`src/rtl/hex_display_scan_pkg.sv`:
```
// Shared constants for the multiplexed hex display: segment bus width, blank
// pattern and the active-low hex glyph table.
package hex_disp_pkg;

    localparam int SEG_W = 7;
    localparam logic [SEG_W-1:0] SEG_BLANK = 7'h7F;

    // Entry n is the active-low g..a pattern for hex digit n (F listed first).
    localparam logic [15:0][SEG_W-1:0] SEG_ENC = {
        7'h0E, 7'h06, 7'h21, 7'h46, 7'h03, 7'h08, 7'h10, 7'h00,
        7'h78, 7'h02, 7'h12, 7'h19, 7'h30, 7'h24, 7'h79, 7'h40
    };

    function automatic logic [SEG_W-1:0] seg_encode(input logic [3:0] nib);
        return SEG_ENC[nib];
    endfunction

endpackage

```
`src/rtl/hex_display_scan_if.sv`:
```
// Value/control inputs and pin-side outputs of the hex display scanner.
interface hex_display_scan_if #(
    parameter int DIGITS = 4
);
    import hex_disp_pkg::*;

    logic                  load;
    logic [4*DIGITS-1:0]   value;
    logic                  lz_en;
    logic [DIGITS-1:0]     blink_mask;
    logic [SEG_W-1:0]      seg;
    logic [DIGITS-1:0]     dig_n;
    logic                  frame_done;

    modport master (
        output load, value, lz_en, blink_mask,
        input  seg, dig_n, frame_done
    );

    modport slave (
        input  load, value, lz_en, blink_mask,
        output seg, dig_n, frame_done
    );

endinterface

```
`src/rtl/hex_display_scan_seg_enc.sv`:
```
// Combinational nibble to active-low seven-segment decoder.
module hex_seg_enc
    import hex_disp_pkg::*;
(
    input  logic [3:0]       nib,
    output logic [SEG_W-1:0] seg
);

    always_comb begin
        seg = seg_encode(nib);
    end

endmodule

```
`src/rtl/hex_display_scan.sv`:
```
// Time-multiplexed common-anode hex display driver with dead cycle per digit,
// leading-zero blanking and per-digit blink.
module hex_display_scan
    import hex_disp_pkg::*;
#(
    parameter int DIGITS       = 4,
    parameter int DWELL        = 1024,
    parameter int BLINK_FRAMES = 64
) (
    input logic              clock,
    input logic              resetn,
    hex_display_scan_if.slave bus
);

    localparam int CNT_W = $clog2(DWELL);
    localparam int IDX_W = (DIGITS > 1) ? $clog2(DIGITS) : 1;
    localparam int FRM_W = (BLINK_FRAMES > 1) ? $clog2(BLINK_FRAMES) : 1;

    logic [4*DIGITS-1:0] val_q, val_d;
    logic [CNT_W-1:0]    cnt_q, cnt_d;
    logic [IDX_W-1:0]    idx_q, idx_d;
    logic [FRM_W-1:0]    frm_q, frm_d;
    logic                phase_q, phase_d;
    logic [SEG_W-1:0]    seg_q, seg_d;
    logic [DIGITS-1:0]   dig_n_q, dig_n_d;
    logic                fd_q, fd_d;

    logic [3:0]          nib;
    logic [SEG_W-1:0]    enc_seg;
    logic                last_cnt, last_dig, lz_blank, blk_blank;

    hex_seg_enc u_enc (
        .nib (nib),
        .seg (enc_seg)
    );

    always_comb begin
        last_cnt  = (cnt_q == CNT_W'(DWELL - 1));
        last_dig  = (idx_q == IDX_W'(DIGITS - 1));
        nib       = val_q[4*idx_q +: 4];
        blk_blank = bus.blink_mask[idx_q] && phase_q;

        // Digit 0 is exempt so an all-zero value still shows a single "0".
        lz_blank = 1'b0;
        if (bus.lz_en && idx_q != '0) begin
            lz_blank = 1'b1;
            for (int i = 0; i < DIGITS; i++) begin
                if (i >= int'(idx_q) && val_q[4*i +: 4] != 4'h0) begin
                    lz_blank = 1'b0;
                end
            end
        end

        val_d   = bus.load ? bus.value : val_q;
        cnt_d   = last_cnt ? '0 : cnt_q + 1'b1;
        idx_d   = idx_q;
        frm_d   = frm_q;
        phase_d = phase_q;
        if (last_cnt) begin
            idx_d = last_dig ? '0 : idx_q + 1'b1;
        end
        if (last_cnt && last_dig) begin
            if (frm_q == FRM_W'(BLINK_FRAMES - 1)) begin
                frm_d   = '0;
                phase_d = ~phase_q;
            end else begin
                frm_d = frm_q + 1'b1;
            end
        end

        // Blinked digits keep their select asserted so brightness stays uniform.
        dig_n_d = (cnt_q == '0) ? '1 : ~(DIGITS'(1) << idx_q);
        seg_d   = (cnt_q == '0 || lz_blank || blk_blank) ? SEG_BLANK : enc_seg;
        fd_d    = last_cnt && last_dig;
    end

    always_ff @(posedge clock or negedge resetn) begin
        if (!resetn) begin
            val_q   <= '0;
            cnt_q   <= '0;
            idx_q   <= '0;
            frm_q   <= '0;
            phase_q <= 1'b0;
            seg_q   <= SEG_BLANK;
            dig_n_q <= '1;
            fd_q    <= 1'b0;
        end else begin
            val_q   <= val_d;
            cnt_q   <= cnt_d;
            idx_q   <= idx_d;
            frm_q   <= frm_d;
            phase_q <= phase_d;
            seg_q   <= seg_d;
            dig_n_q <= dig_n_d;
            fd_q    <= fd_d;
        end
    end

    assign bus.seg        = seg_q;
    assign bus.dig_n      = dig_n_q;
    assign bus.frame_done = fd_q;

endmodule

```
`src/flat_wrapper.sv`:
```
// flat-port wrapper written by rule: the top's interface ports become plain ports
module hex_display_scan_flat import hex_disp_pkg::*;
#(
    parameter int DIGITS       = 4,
    parameter int DWELL        = 1024,
    parameter int BLINK_FRAMES = 64
)
  (clock, resetn, bus_load, bus_value, bus_lz_en, bus_blink_mask, bus_seg, bus_dig_n, bus_frame_done);
  hex_display_scan_if #(.DIGITS(DIGITS)) bus_i ();
  input logic clock;
  input logic resetn;
  input wire logic [$bits(bus_i.load)-1:0] bus_load;
  input wire logic [$bits(bus_i.value)-1:0] bus_value;
  input wire logic [$bits(bus_i.lz_en)-1:0] bus_lz_en;
  input wire logic [$bits(bus_i.blink_mask)-1:0] bus_blink_mask;
  output wire logic [$bits(bus_i.seg)-1:0] bus_seg;
  output wire logic [$bits(bus_i.dig_n)-1:0] bus_dig_n;
  output wire logic [$bits(bus_i.frame_done)-1:0] bus_frame_done;
  assign bus_i.load = bus_load;
  assign bus_i.value = bus_value;
  assign bus_i.lz_en = bus_lz_en;
  assign bus_i.blink_mask = bus_blink_mask;
  assign bus_seg = bus_i.seg;
  assign bus_dig_n = bus_i.dig_n;
  assign bus_frame_done = bus_i.frame_done;
  hex_display_scan #(.DIGITS(DIGITS), .DWELL(DWELL), .BLINK_FRAMES(BLINK_FRAMES)) u_core (.clock(clock), .resetn(resetn), .bus(bus_i));
endmodule
```
`config.mk`:
```
export PLATFORM = ihp-sg13g2
export DESIGN_NAME = hex_display_scan_flat
export DESIGN_NICKNAME = d
export VERILOG_FILES = /design/src/rtl/hex_display_scan_pkg.sv /design/src/rtl/hex_display_scan_if.sv /design/src/rtl/hex_display_scan_seg_enc.sv /design/src/rtl/hex_display_scan.sv /design/src/flat_wrapper.sv
export SDC_FILE = /design/constraint.sdc
export NUM_CORES = 1
export LEC_CHECK = 0
export ABC_CLOCK_PERIOD_IN_PS = 2400
export BUFFER_PORTS_ARGS = -buffer_cell sg13g2_buf_2
export CAP_MARGIN = 5
export CORE_ASPECT_RATIO = 1.5
export CORE_MARGIN = 18
export CORE_UTILIZATION = 50
export CTS_CLUSTER_DIAMETER = 120
export DETAILED_ROUTE_END_ITERATION = 16
export PLACE_DENSITY = 0.73
export SLEW_MARGIN = 20
export SYNTH_ARGS = -nofsm -noshare
export SYNTH_HDL_FRONTEND = slang
export SYNTH_SLANG_ARGS = --single-unit
```
`constraint.sdc`:
```
create_clock -name clock -period 2.4 [get_ports clock]
set_input_delay 0.12 -clock clock [delete_from_list [all_inputs] [get_ports clock]]
set_output_delay 0.12 -clock clock [all_outputs]
set_load 0.02 [all_outputs]
```
== Word level (Yosys, flattened, before mapping) ==
Memories as Yosys holds them, arrays and structs flattened.
Cells that the tools add are included.
Cells by class
  $add $sub $neg: 3
  order comparisons: 5
  eq/ne operators: 3
  shift operators: 2
  multiplexer cells: 13
  bitwise operators: 2
  reduce and logical (&&, ||, !) cells: 15
Operator list (count)
  4-bit nonzero test: 4
  16-bit by 5-bit indexed part select with 4-bit output: 1
  7-bit 2-to-1 mux: 2
  10-bit by 1-bit adder with 10-bit output (second input constant): 1
  10-bit == test (second input constant): 1
  10-bit logical NOT: 1
  10-bit 2-to-1 mux: 1
  6-bit by 1-bit adder with 6-bit output (second input constant): 1
  6-bit == test (second input constant): 1
  1-bit logical AND: 6
  1-bit 2-to-1 mux: 6
  6-bit 2-to-1 mux: 1
  4-bit by 5-bit < comparator with 1-bit output (second input constant): 1
  1-bit by 2-bit >= comparator with 1-bit output (first input constant): 2
  4-bit 2-to-1 mux: 1
  4-bit NOT: 1
  1-bit by 2-bit left shift with 4-bit output (first input constant): 1
  2-bit by 3-bit < comparator with 1-bit output (second input constant): 1
  2-bit by 1-bit adder with 2-bit output (second input constant): 1
  1-bit binary-select mux with 2-bit select: 1
  2-bit == test (second input constant): 1
  2-bit >= comparator (first input constant): 1
  1-bit logical OR: 2
  2-bit 2-to-1 mux: 1
  other kinds (3): 3
Storage, ports and cells
  register bits after elaboration: 47
  ROM bits: 112
  bits of input ports: 24
  output and inout port bits: 12
  word-level logic and storage cells: 52
  memories: 1
Memory list
  (no name shown): depth 16, width 7, rd ports 1, clocked after memory_dff 0, wr ports 0, RTL line hex_display_scan_pkg.sv:15  | return SEG_ENC[nib];

== Longest topological paths before layout ==
Gate-level depths: netlist (run 1).
  word-level depth: 10
  depth in mapped cells: 7
  mapped depth without buffers: 5

== Modules after synthesis ==
Synthesis (run 1) repeated with hierarchy kept, for this count alone.
Unflattened totals
  cells, all modules: 193
  area total of the unflattened synthesis: 4066.0 um2
By module, submodules not included
  hex_display_scan: times used 1, cells an instance 154, area each 3623.4 um2, seq. area each 2302.5 um2
  hex_seg_enc: times used 1, cells an instance 39, area each 442.6 um2, seq. area each 0.0 um2

== Least setup slack after synthesis (run 1) ==
No wires, ideal clock.
  path kind: register to register
  from: register u_core.cnt_q[0]
  to: register u_core.phase_q
  setup time: 0.122 ns
  arrival time: 0.964 ns
  required time: 2.278 ns
  path slack: 1.314 ns
  stages on the path, launching flop included: 7
  path buffers: 1
  clock period less this slack: 1.086 ns
  path through: dfrbpq_1 > and4_1 > buf_8 > nand3_1 > nor3_2 > nand3_1 > xnor2_1
On the way
  cells in the longest elaborated chain, start to end: 3
RTL lines
  from (decl): RTL line hex_display_scan.sv:20  | logic [CNT_W-1:0] cnt_q, cnt_d;
  from (signal assigned): RTL line hex_display_scan.sv:89  | cnt_q <= cnt_d;
  10-bit == test: RTL line hex_display_scan.sv:38  | last_cnt = (cnt_q == CNT_W'(DWELL - 1));
  1-bit logical AND: RTL line hex_display_scan.sv:62  | if (last_cnt && last_dig) begin
  2-bit AND reduction (no source line)
  to (signal assigned): RTL line hex_display_scan.sv:92  | phase_q <= phase_d;
  to (decl): RTL line hex_display_scan.sv:23  | logic phase_q, phase_d;
Every way passes these cells.
A chain may end at the register's enable or synchronous reset.

== Final worst setup path (run 1) ==
  from: register u_core.idx_q[1]
  to: register u_core.seg_q[6] (netlist: u_core.bus.seg[6])
On the way
  cells in the longest elaborated chain, start to end: 10
  elaborated cells on any way between the ends: 22
  those cells by class: order compare: 3; shift: 1; mux: 9; reduce/logical: 8; memory: 1
RTL lines
  from (decl): RTL line hex_display_scan.sv:21  | logic [IDX_W-1:0] idx_q, idx_d;
  from (signal assigned): RTL line hex_display_scan.sv:90  | idx_q <= idx_d;
  branches (longest 9 deep; another with memory read 16 x 7 bit)
  7-bit 2-to-1 mux *: RTL line hex_display_scan.sv:73  | seg_d = (cnt_q == '0 || lz_blank || blk_blank) ? SEG_BLANK : enc_seg;
  to (signal assigned): RTL line hex_display_scan.sv:93  | seg_q <= seg_d;
  to (decl): RTL line hex_display_scan.sv:24  | logic [SEG_W-1:0] seg_q, seg_d;
Every way passes the cells marked *. The select of a mux whose other input is x is not followed.

==> results of run 1 <==
[power by group]
part	switching, mW	internal, mW	total (mW)
clock network	0.155	0.139	0.294
registers	0.0159	1.09	1.10
logic	0.0617	0.0634	0.125
[per-layer routing]
layer   up-vias  track usage [%]
Metal1      785                -
Metal2      588             14.2
Metal3       11             7.42
Metal4        0                0
Metal5        -                0
[sequential cells by signal, indices dropped and copies added, names as in the netlist]
signal                 cells
u_core.idx_q               2
u_core.val_q              16
u_core.bus.dig_n           4
u_core.cnt_q              10
u_core.phase_q             1
u_core.bus.seg             7
u_core.frm_q               6
u_core.bus.frame_done      1
[cell usage after synthesis]
master     n
dfrbpq_1  47
inv_1     17
mux2_1    16
xnor2_1   14
nand2_1   13
nand3_1    9
nor2_1     9
nand2b_1   6
nor3_1     6
nor4_1     6
mux4_1     5
o21ai_1    4
xor2_1     4
a221oi_1   3
buf_1      3
nor2b_1    3
a21o_1     2
a21oi_1    2
and3_1     2
and4_1     2
buf_2      2
buf_8      2
nand4_1    2
nor3_2     2
or2_1      2
and2_1     1
and4_2     1
buf_4      1
nor2b_2    1
[logic make-up (layout without fill, tap and decap cells)]
kind of cell | Yosys count | in the layout | synth area share, %
AOI/OAI and AO/OA | 11 | 11 | 3.11
xor gates and xnor gates | 18 | 18 | 6.58
and+or+nand+nor | 65 | 65 | 15.3
buffers and inverters | 25 | 76 | 4.89
muxes | 21 | 21 | 12.1
DFF | 47 | 47 | 58.0
[cell usage in the layout (no fill, tap or decap), drive strengths merged]
cell type  instances
o21ai              4
a221oi             3
nand3              9
nand4              2
and3               2
nor4               6
nor2b              4
xnor2             14
nor2               9
nor3               8
inv               18
dfrbpq            47
and2               1
a21oi              2
nand2b             6
nand2             13
mux4               5
xor2               4
or2                2
mux2              16
buf               58
and4               3
a21o               2
[layout make-up]
| type | count | area [um2] |
|---|---|---|
| fillers | 399 | 3250 |
| flip-flops and latches | 47 | 2300 |
| multi-input cells | 115 | 1470 |
| repair buffers | 49 | 419 |
| clock buffers | 9 | 131 |
| inverters | 17 | 92.5 |
| clock inverters | 1 | 5.44 |
[final timing paths]
path | from | endpoint | slack, ns | depth (start not counted)
worst min register to register | u_core.frm_q[5] | u_core.frm_q[5] | 0.29 | 1
worst min-delay path | resetn | u_core.val_q[11] | 0.07 | 1
worst max-delay path | u_core.idx_q[1] | u_core.bus.seg[6] | 0.92 | 7
min in group clock | bus_value[15] | u_core.val_q[15] | 0.08 | 2
max in group asynchronous | resetn | u_core.bus.dig_n[1] | 1.60 | 4
worst max register to register | u_core.idx_q[1] | u_core.bus.seg[6] | 0.92 | 7
==> out/metrics.csv, run 1 <==
metric,value,unit
clock_input_transition_at_the_sequential_cells_of_the_worst_setup_and_hold_paths,0.05,ns
worst_clock_skew,0.00815,ns
drt_iter0_markers,78,
place_inst,228,
finalHoldViolations,0,
placement.cell_area,4290,um2
final.min_clock_period,1.48,ns
ctsRootBufferMaster,buf_4,
critical_path_cell_with_the_highest_stage_delay,mux4_1,
synth_top_area_share,58.0,%
proportion_of_layout_cells_with_a_drive_suffix_above_1,20.2,%
number_of_core_rows,28,
slew-limit-headroom,88.7,%
most_numerous_cell_on_the_critical_path,buf_1,
tns,0,ns
drc_errors,0,
run_status,completed,
syn-cell-area,3970,um2
syn_avg_cell_area,21.2,um2
maxCapViolCount,0,
num_antenna_cells,0,
crit_required,2.48,ns
tapcell.inserted,0,
setup_viol,0,
critPathKind,reg -> reg,
netlist_instances,187,
floorplan.initialDensity,51.8,%
end_kind,flip-flop,
crit_path_start_kind,flip-flop,
setup_ws,0.924,ns
number_of_buffers_inserted_during_clock_tree_synthesis,9,
synthesis.yosys.warnings,1,
wl_metal4,70,um
whs,0.0721,ns
drt-vias-per-instance,5.82,
worst_path_dominant_cell_family,buffers and inverters,
worstPathArrival,1.56,ns
antenna_violations_before_repair,0,
maxSlewViolCount,0,
clock_latency,0.23,ns
wl,5520,um
clk_path_buf_depth,2,
synth_seq_area_share,58.0,%
core_region_area,7670,um2
rsz0062_at_grt,false,
holdCritPathClass,in -> async,
input_output_buffers,35,
cts_resized,0,
area_growth,11.4,%
hold_buffers,0,
power_density,344,nW/um2
cts_setup_buffers,0,
top_signal_layer_used,Metal4,
die_width,109,um
p_leak,226,nW
postSynthNetCount,211,
cpPeakStageDelay,0.32,ns
yosys.area.top_type,dfrbpq_1,
ant_nets,0,
vias,1384,
post-route-cell-area,4420,um2
timing.fmax,678,MHz
ys_seq_elements,47,
gr-usage-all-layers,5.17,%
top_level_ports,36,
fp.dieArea,15800,um2
grt_pass1_wl,9010,um
gpl_wtd_cong,0.510,
timing.critical_path.cells,buf_1 > mux4_1 > buf_1 > nand2_1 > nor2_1 > or2_1 > a221oi_1,
routed_wl_per_cell,23.2,um
post_synth_main_area_contributors,"dfrbpq_1 (58%), mux2_1 (7.3%), xnor2_1 (5.1%), mux4_1 (4.8%), nand2_1 (2.4%)",
hpwl,4400,um
post-place-ws,0.951,ns
htree_levels,3,
wirelength_metal2,3190,um
layout_worst_path_cycle_share,61.5,%
via_count_of_the_first_global_routing_pass,1422,
critical_path_buf_inv_count,2,
utilization,57.7,%
finalNetCount,263,
first_pass_iters,4,
die_y,145,um
worst_pin_slew,0.283,ns
critPathMaxFanout,7,
fanout_violations,0,
grt_start_max_net_pins,9,
post_layout_nonfiller_instances,238,
total_power,1.52,mW
tritoncts,built,
globalRoute.totalOverflow,0,
worst_ir_drop_vdd,0.00325,V
yosys.cell_types.count,29,
cts_num_sinks,47,
metal3_wirelength,2260,um
Note: power is estimated with default switching activity, not from simulation.
==> run 2: changes to the inputs <==
--- a/config.mk
+++ b/config.mk
@@ -5,7 +5,8 @@
 export SDC_FILE = /design/constraint.sdc
 export NUM_CORES = 1
 export LEC_CHECK = 0
-export ABC_CLOCK_PERIOD_IN_PS = 2400
+export ABC_AREA = 1
+export ABC_CLOCK_PERIOD_IN_PS = 1400
 export BUFFER_PORTS_ARGS = -buffer_cell sg13g2_buf_2
 export CAP_MARGIN = 5
 export CORE_ASPECT_RATIO = 1.5
==> constraint.sdc (replaced) <==
create_clock -name clock -period 1.4 [get_ports clock]
set_input_delay 0.07 -clock clock [delete_from_list [all_inputs] [get_ports clock]]
set_output_delay 0.07 -clock clock [all_outputs]
set_load 0.02 [all_outputs]
==> out/metrics.csv, run 2 <==
metric,value,unit
grt_start_max_net_pins,9,
top_level_ports,36,
area_growth,19.9,%
globalRoute.totalOverflow,0,
placement.cell_area,4430,um2
critPathMaxFanout,6,
net_switching,0.398,mW
largest_register_ffs,16,
number_of_buffers_inserted_during_clock_tree_synthesis,9,
fanout_violations,0,
internal_power_contribution,2.20,mW
regMostFlops,u_core.val_q,
crit_required,1.50,ns
wl_metal4,152,um
post-place-ws,0.0621,ns
run_status,completed,
floorplan.initialDensity,52.1,%
gr-usage-all-layers,5.55,%
finalHoldViolations,0,
layout_common_cells,"inv_1 (48), dfrbpq_1 (47), nand2_1 (38)",
setup_ws,0.101,ns
seq_power_share,72.4,%
netlist_instances,251,
worst_clock_skew,0.00575,ns
drt_iter0_markers,85,
input_output_buffers,35,
worst_ir_drop_vdd,0.00558,V
grt_pass1_wl,9700,um
wl,5980,um
critPathKind,reg -> reg,
whs,0.0334,ns
clock_input_transition_at_the_sequential_cells_of_the_worst_setup_and_hold_paths,0.04,ns
clk_path_buf_depth,2,
post_synth_main_area_contributors,"dfrbpq_1 (58%), nand2_1 (6.9%), inv_1 (6.4%), o21ai_1 (6.4%), nor2_1 (4.9%)",
slew-limit-headroom,90.8,%
die_y,146,um
maxCapViolCount,0,
htree_levels,3,
metal3_wirelength,2450,um
ctsRootBufferMaster,buf_4,
p_sw_share,15.3,%
wirelength_metal2,3370,um
routed_wl_per_cell,18.3,um
yosys.cell_types.count,22,
tritoncts,built,
crit_path_start_kind,flip-flop,
final_common_cell,inv_1,
fp.dieArea,15900,um2
proportion_of_layout_cells_with_a_drive_suffix_above_1,15.3,%
tns,0,ns
combinational_share_of_power,8.1,%
top_signal_layer_used,Metal4,
most_frequently_used_flop_master_after_synthesis,dfrbpq_1,
yosys-top-cells-count,"dfrbpq_1 (47), inv_1 (47), nand2_1 (38)",
post-route-cell-area,4800,um2
p_leak,206,nW
syn_avg_cell_area,15.9,um2
finalNetCount,352,
cts_num_sinks,47,
core_region_area,7670,um2
setup_viol,0,
end_kind,flip-flop,
worst_pin_slew,0.230,ns
final.min_clock_period,1.30,ns
postSynthNetCount,275,
via_count_of_the_first_global_routing_pass,1719,
vias,1711,
ant_nets,0,
num_antenna_cells,0,
drt-vias-per-instance,5.23,
maxSlewViolCount,0,
layout_worst_path_cycle_share,92.8,%
rsz0062_at_grt,true,
synth_top_area_share,57.6,%
hpwl,4600,um
timing.fmax,770,MHz
gpl_wtd_cong,0.495,
ys_seq_elements,47,
tapcell.inserted,0,
clock_share_of_power,19.5,%
number_of_core_rows,28,
syn-cell-area,4000,um2
clock_latency,0.23,ns
synthesis.yosys.warnings,1,
die_width,109,um
holdCritPathClass,in -> reg,
yosys.area.top_type,dfrbpq_1,
first_pass_iters,4,
worstPathArrival,1.40,ns
synth_seq_area_share,57.6,%
power_density,541,nW/um2
drc_errors,0,
antenna_violations_before_repair,0,
[run 2: cell types whose count changed after synthesis, sizes merged, moves of 4 or more]
| cell | before | now |
|---|---|---|
| buf | 8 | 4 |
| o21ai | 4 | 28 |
| inv | 17 | 47 |
| mux4 | 5 | 0 |
| nor2 | 9 | 27 |
| nand2 | 13 | 39 |
| nor4 | 6 | 1 |
| nand2b | 6 | 2 |
| xnor2 | 14 | 10 |
| mux2 | 16 | 4 |
[run 2: cell families after synthesis]
family,after synthesis,synth area share (%)
flops,47,57.6
simple gates,103,21.0
compound gates,34,7.94
buf+inv,51,7.31
mux,4,1.81
xor+xnor,12,4.36
[run 2: critical path, stage by stage (launching register included)]
cell and delay [ns]:
dfrbpq_1 0.22, inv_1 0.07, nor2_1 0.20, a22oi_1 0.13
nand2b_1 0.12, inv_1 0.08, nor2_1 0.10, inv_1 0.06
nor3_1 0.11, nor3_1 0.08
[run 2: path summary, 6_finish.rpt]
check / start / endpoint / slack, ns / cells past startpoint
setup / recovery: u_core.idx_q[1] / u_core.bus.seg[6] / 0.10 / 9
max in group asynchronous: resetn / u_core.bus.seg[3] / 0.89 / 3
hold / removal: bus_value[14] / u_core.val_q[14] / 0.03 / 2
hold reg to reg: u_core.cnt_q[0] / u_core.cnt_q[0] / 0.28 / 1
min in group asynchronous: resetn / u_core.cnt_q[1] / 0.04 / 1
setup reg to reg: u_core.idx_q[1] / u_core.bus.seg[6] / 0.10 / 9
[run 2: through the flow]
step	util (%)	cells	power [mW]
final	62.5	327	2.59
after detailed placement	57.8	303	2.09
after global placement	57.8	303	2.09
after global routing	62.5	327	2.69
after floorplan	-	251	2.00
after CTS	61.7	323	2.61
[run 2: layout make-up]
class	instances	area, um2
Timing Repair Buffer	70	682
Sequential cell	47	2300
Inverter	47	256
Clock inverter	1	5.44
Clock buffer	9	131
Fill cell	401	2880
Multi-Input combinational cell	153	1420
[run 2: repair_timing]
action / 4_1_cts / 5_1_grt
hold buffers: 10 / 2
gates resized for setup: 0 / 2
endpoints found under the hold margin: 10 / 2
endpoints found under the setup margin: 0 / 11
setup buffers: 0 / 2
[run 2: routing by layer]
layer | track usage (%) | vias up
Metal5 | 0 | -
Metal4 | 0 | 0
Metal3 | 8.15 | 33
Metal2 | 15.0 | 693
Metal1 | - | 985
[run 2: power by group through the flow]
stage / registers (mW) / clock network [mW] / logic (mW)
after detailed placement: 1.90 / 0 / 0.190
after floorplan: 1.89 / 0 / 0.107
final: 1.88 / 0.507 / 0.210
after CTS: 1.88 / 0.526 / 0.207
after global routing: 1.88 / 0.574 / 0.237
after global placement: 1.90 / 0 / 0.188
==> run 3: changes to the inputs <==
--- a/config.mk
+++ b/config.mk
@@ -9,13 +9,13 @@
 export ABC_CLOCK_PERIOD_IN_PS = 1400
 export BUFFER_PORTS_ARGS = -buffer_cell sg13g2_buf_2
 export CAP_MARGIN = 5
-export CORE_ASPECT_RATIO = 1.5
+export CORE_ASPECT_RATIO = 0.9
 export CORE_MARGIN = 18
 export CORE_UTILIZATION = 50
 export CTS_CLUSTER_DIAMETER = 120
 export DETAILED_ROUTE_END_ITERATION = 16
 export PLACE_DENSITY = 0.73
-export SLEW_MARGIN = 20
+export SLEW_MARGIN = 0
 export SYNTH_ARGS = -nofsm -noshare
 export SYNTH_HDL_FRONTEND = slang
 export SYNTH_SLANG_ARGS = --single-unit
==> out/metrics.csv, run 3 (synthesis gave the netlist of run 2 again) <==
metric,value,unit
critical_path_buf_inv_count,2,
clk_path_buf_depth,2,
gr-usage-all-layers,5.91,%
maxCapViolCount,0,
htree_levels,3,
number_of_buffers_inserted_during_clock_tree_synthesis,9,
holdCritPathClass,in -> reg,
grt.metal4_usage,0,%
finalHoldViolations,0,
worst_ir_drop_vdd,0.00864,V
timing.critical_path.cells,inv_2 > nor2_2 > inv_1 > o21ai_1 > nor3_2 > nor2_1 > nor2_2 > nand2_1 > nand2_1 > nor2_1,
worst_path_dominant_cell_family,simple AND/OR/NAND/NOR gates,
crit_required,1.51,ns
grtUsagemetal3,9.27,%
fp.dieArea,15700,um2
cpPeakStageDelay,0.26,ns
proportion_of_layout_cells_with_a_drive_suffix_above_1,17.5,%
critical_path_cell_with_the_highest_stage_delay,dfrbpq_1,
wl,6330,um
regMostFlops,u_core.val_q,
drt-vias-per-instance,5.20,
post_layout_nonfiller_instances,326,
critPathMaxFanout,8,
top_level_ports,36,
die_width,130,um
power_density,539,nW/um2
routed_wl_per_cell,19.4,um
slew-limit-headroom,90.7,%
worstPathArrival,1.39,ns
stages_on_the_worst_setup_path,10,
cts_num_sinks,47,
placement.cell_area,4410,um2
drc_errors,0,
vias,1696,
worstHoldPathCells,3,
die_y,121,um
clock_latency,0.23,ns
number_of_core_rows,22,
largest_register_ffs,16,
total_power,2.60,mW
tns,0,ns
whs,0.0170,ns
input_output_buffers,35,
ant_nets,0,
grt_util_metal2,15.3,%
area_growth,20.6,%
maxSlewViolCount,0,
tapcell.inserted,0,
final.min_clock_period,1.28,ns
n_fill_cell,407,
tritoncts,built,
worst_pin_slew,0.233,ns
worst-r2r-setup-slack,0.12,ns
place_inst,299,
layout_worst_path_cycle_share,91.4,%
core_region_area,7780,um2
end_kind,flip-flop,
drt_iter0_markers,65,
floorplan.initialDensity,51.4,%
first_pass_iters,4,
antenna_violations_before_repair,0,
timing.fmax,782,MHz
grt_pass1_wl,10200,um
finalNetCount,351,
r2r.worst_path.cells,10,
crit_path_start_kind,flip-flop,
globalRoute.busiestLayer,Metal2,
globalRoute.totalOverflow,0,
setup_viol,0,
post-route-cell-area,4820,um2
clock_input_transition_at_the_sequential_cells_of_the_worst_setup_and_hold_paths,0.04,ns
grt_start_max_net_pins,9,
hpwl,4770,um
via_count_of_the_first_global_routing_pass,1793,
num_antenna_cells,0,
layout_common_cells,"inv_1 (47), dfrbpq_1 (47), nand2_1 (37), buf_2 (37), o21ai_1 (28)",
run_status,completed,
worst_clock_skew,0.00432,ns
fanout_violations,0,
ctsRootBufferMaster,buf_4,
critPathKind,reg -> reg,
gpl_wtd_cong,0.494,
p_leak,211,nW
==> run 3: changes by cell type in the layout (fill, tap and decap cells not counted) <==
cell / change
nor2_2: +3
buf_1: -3
inv_2: +1
nor2_1: -3
nor3_1: -1
buf_2: +1
nor3_2: +1
nand2_1: -1
nand2_2: +1
inv_1: -1
dlygate4sd3_1: +1
==> run 3: cell type report <==
cell class | count | area [um2] | share of cell area, %
timing repair buffer | 69 | 686 | 14.2
sequential | 47 | 2300 | 47.7
inverter | 47 | 258 | 5.34
clock inverter | 1 | 5.44 | 0.113
multi-input combinational | 153 | 1440 | 29.9
clock buffer | 9 | 131 | 2.71
==> run 3: path summary, 6_finish.rpt <==
| path | from | end |
|---|---|---|
| min in group asynchronous | resetn | u_core.bus.seg[3] |
| worst min register to register | u_core.cnt_q[0] | u_core.cnt_q[0] |
| worst min-delay path | bus_value[15] | u_core.val_q[15] |
| max in group asynchronous | resetn | u_core.phase_q |
| worst max register to register | u_core.idx_q[0] | u_core.bus.seg[1] |
| worst max-delay path | u_core.idx_q[0] | u_core.bus.seg[1] |
==> run 3: layer usage <==
metal / up-vias / part of all wire [%] / wire [um]
Metal1: 976 / - / -
Metal2: 701 / 56 / 3560
Metal3: 19 / 42 / 2690
Metal4: 0 / 1.4 / 86
Metal5: - / 0 / 0
==> run 3: power breakdown <==
group | switching, mW | internal (mW) | total, mW
Clock | 0.269 | 0.238 | 0.507
Sequential | 0.0148 | 1.86 | 1.88
Combinational | 0.118 | 0.100 | 0.218
Total | 0.401 | 2.20 | 2.60
==> run 3: what timing repair did <==
action / in CTS / in global routing
endpoints found under the hold margin: 9 / 4
setup buffers: 0 / 5
hold buffers: 9 / 4
setup endpoints to repair: 0 / 11
gates resized for setup: 0 / 8
==> run 3: metrics by stage <==
step	util, %	setup WS, ns
floorplan	-	0.0773
global placement	56.6	0.107
CTS	60.3	0.0453
finish	62.0	0.121
detailed placement	56.6	0.0647
global route	62.0	-0.00359
==> run 3: tightest hold or removal path: cells and delay by family <==
kind                   cells  cell delay [ns]
buffers and inverters      1             0.06
AO/OA/AOI/OAI              1             0.04
AND/OR/NAND/NOR            1             0.04
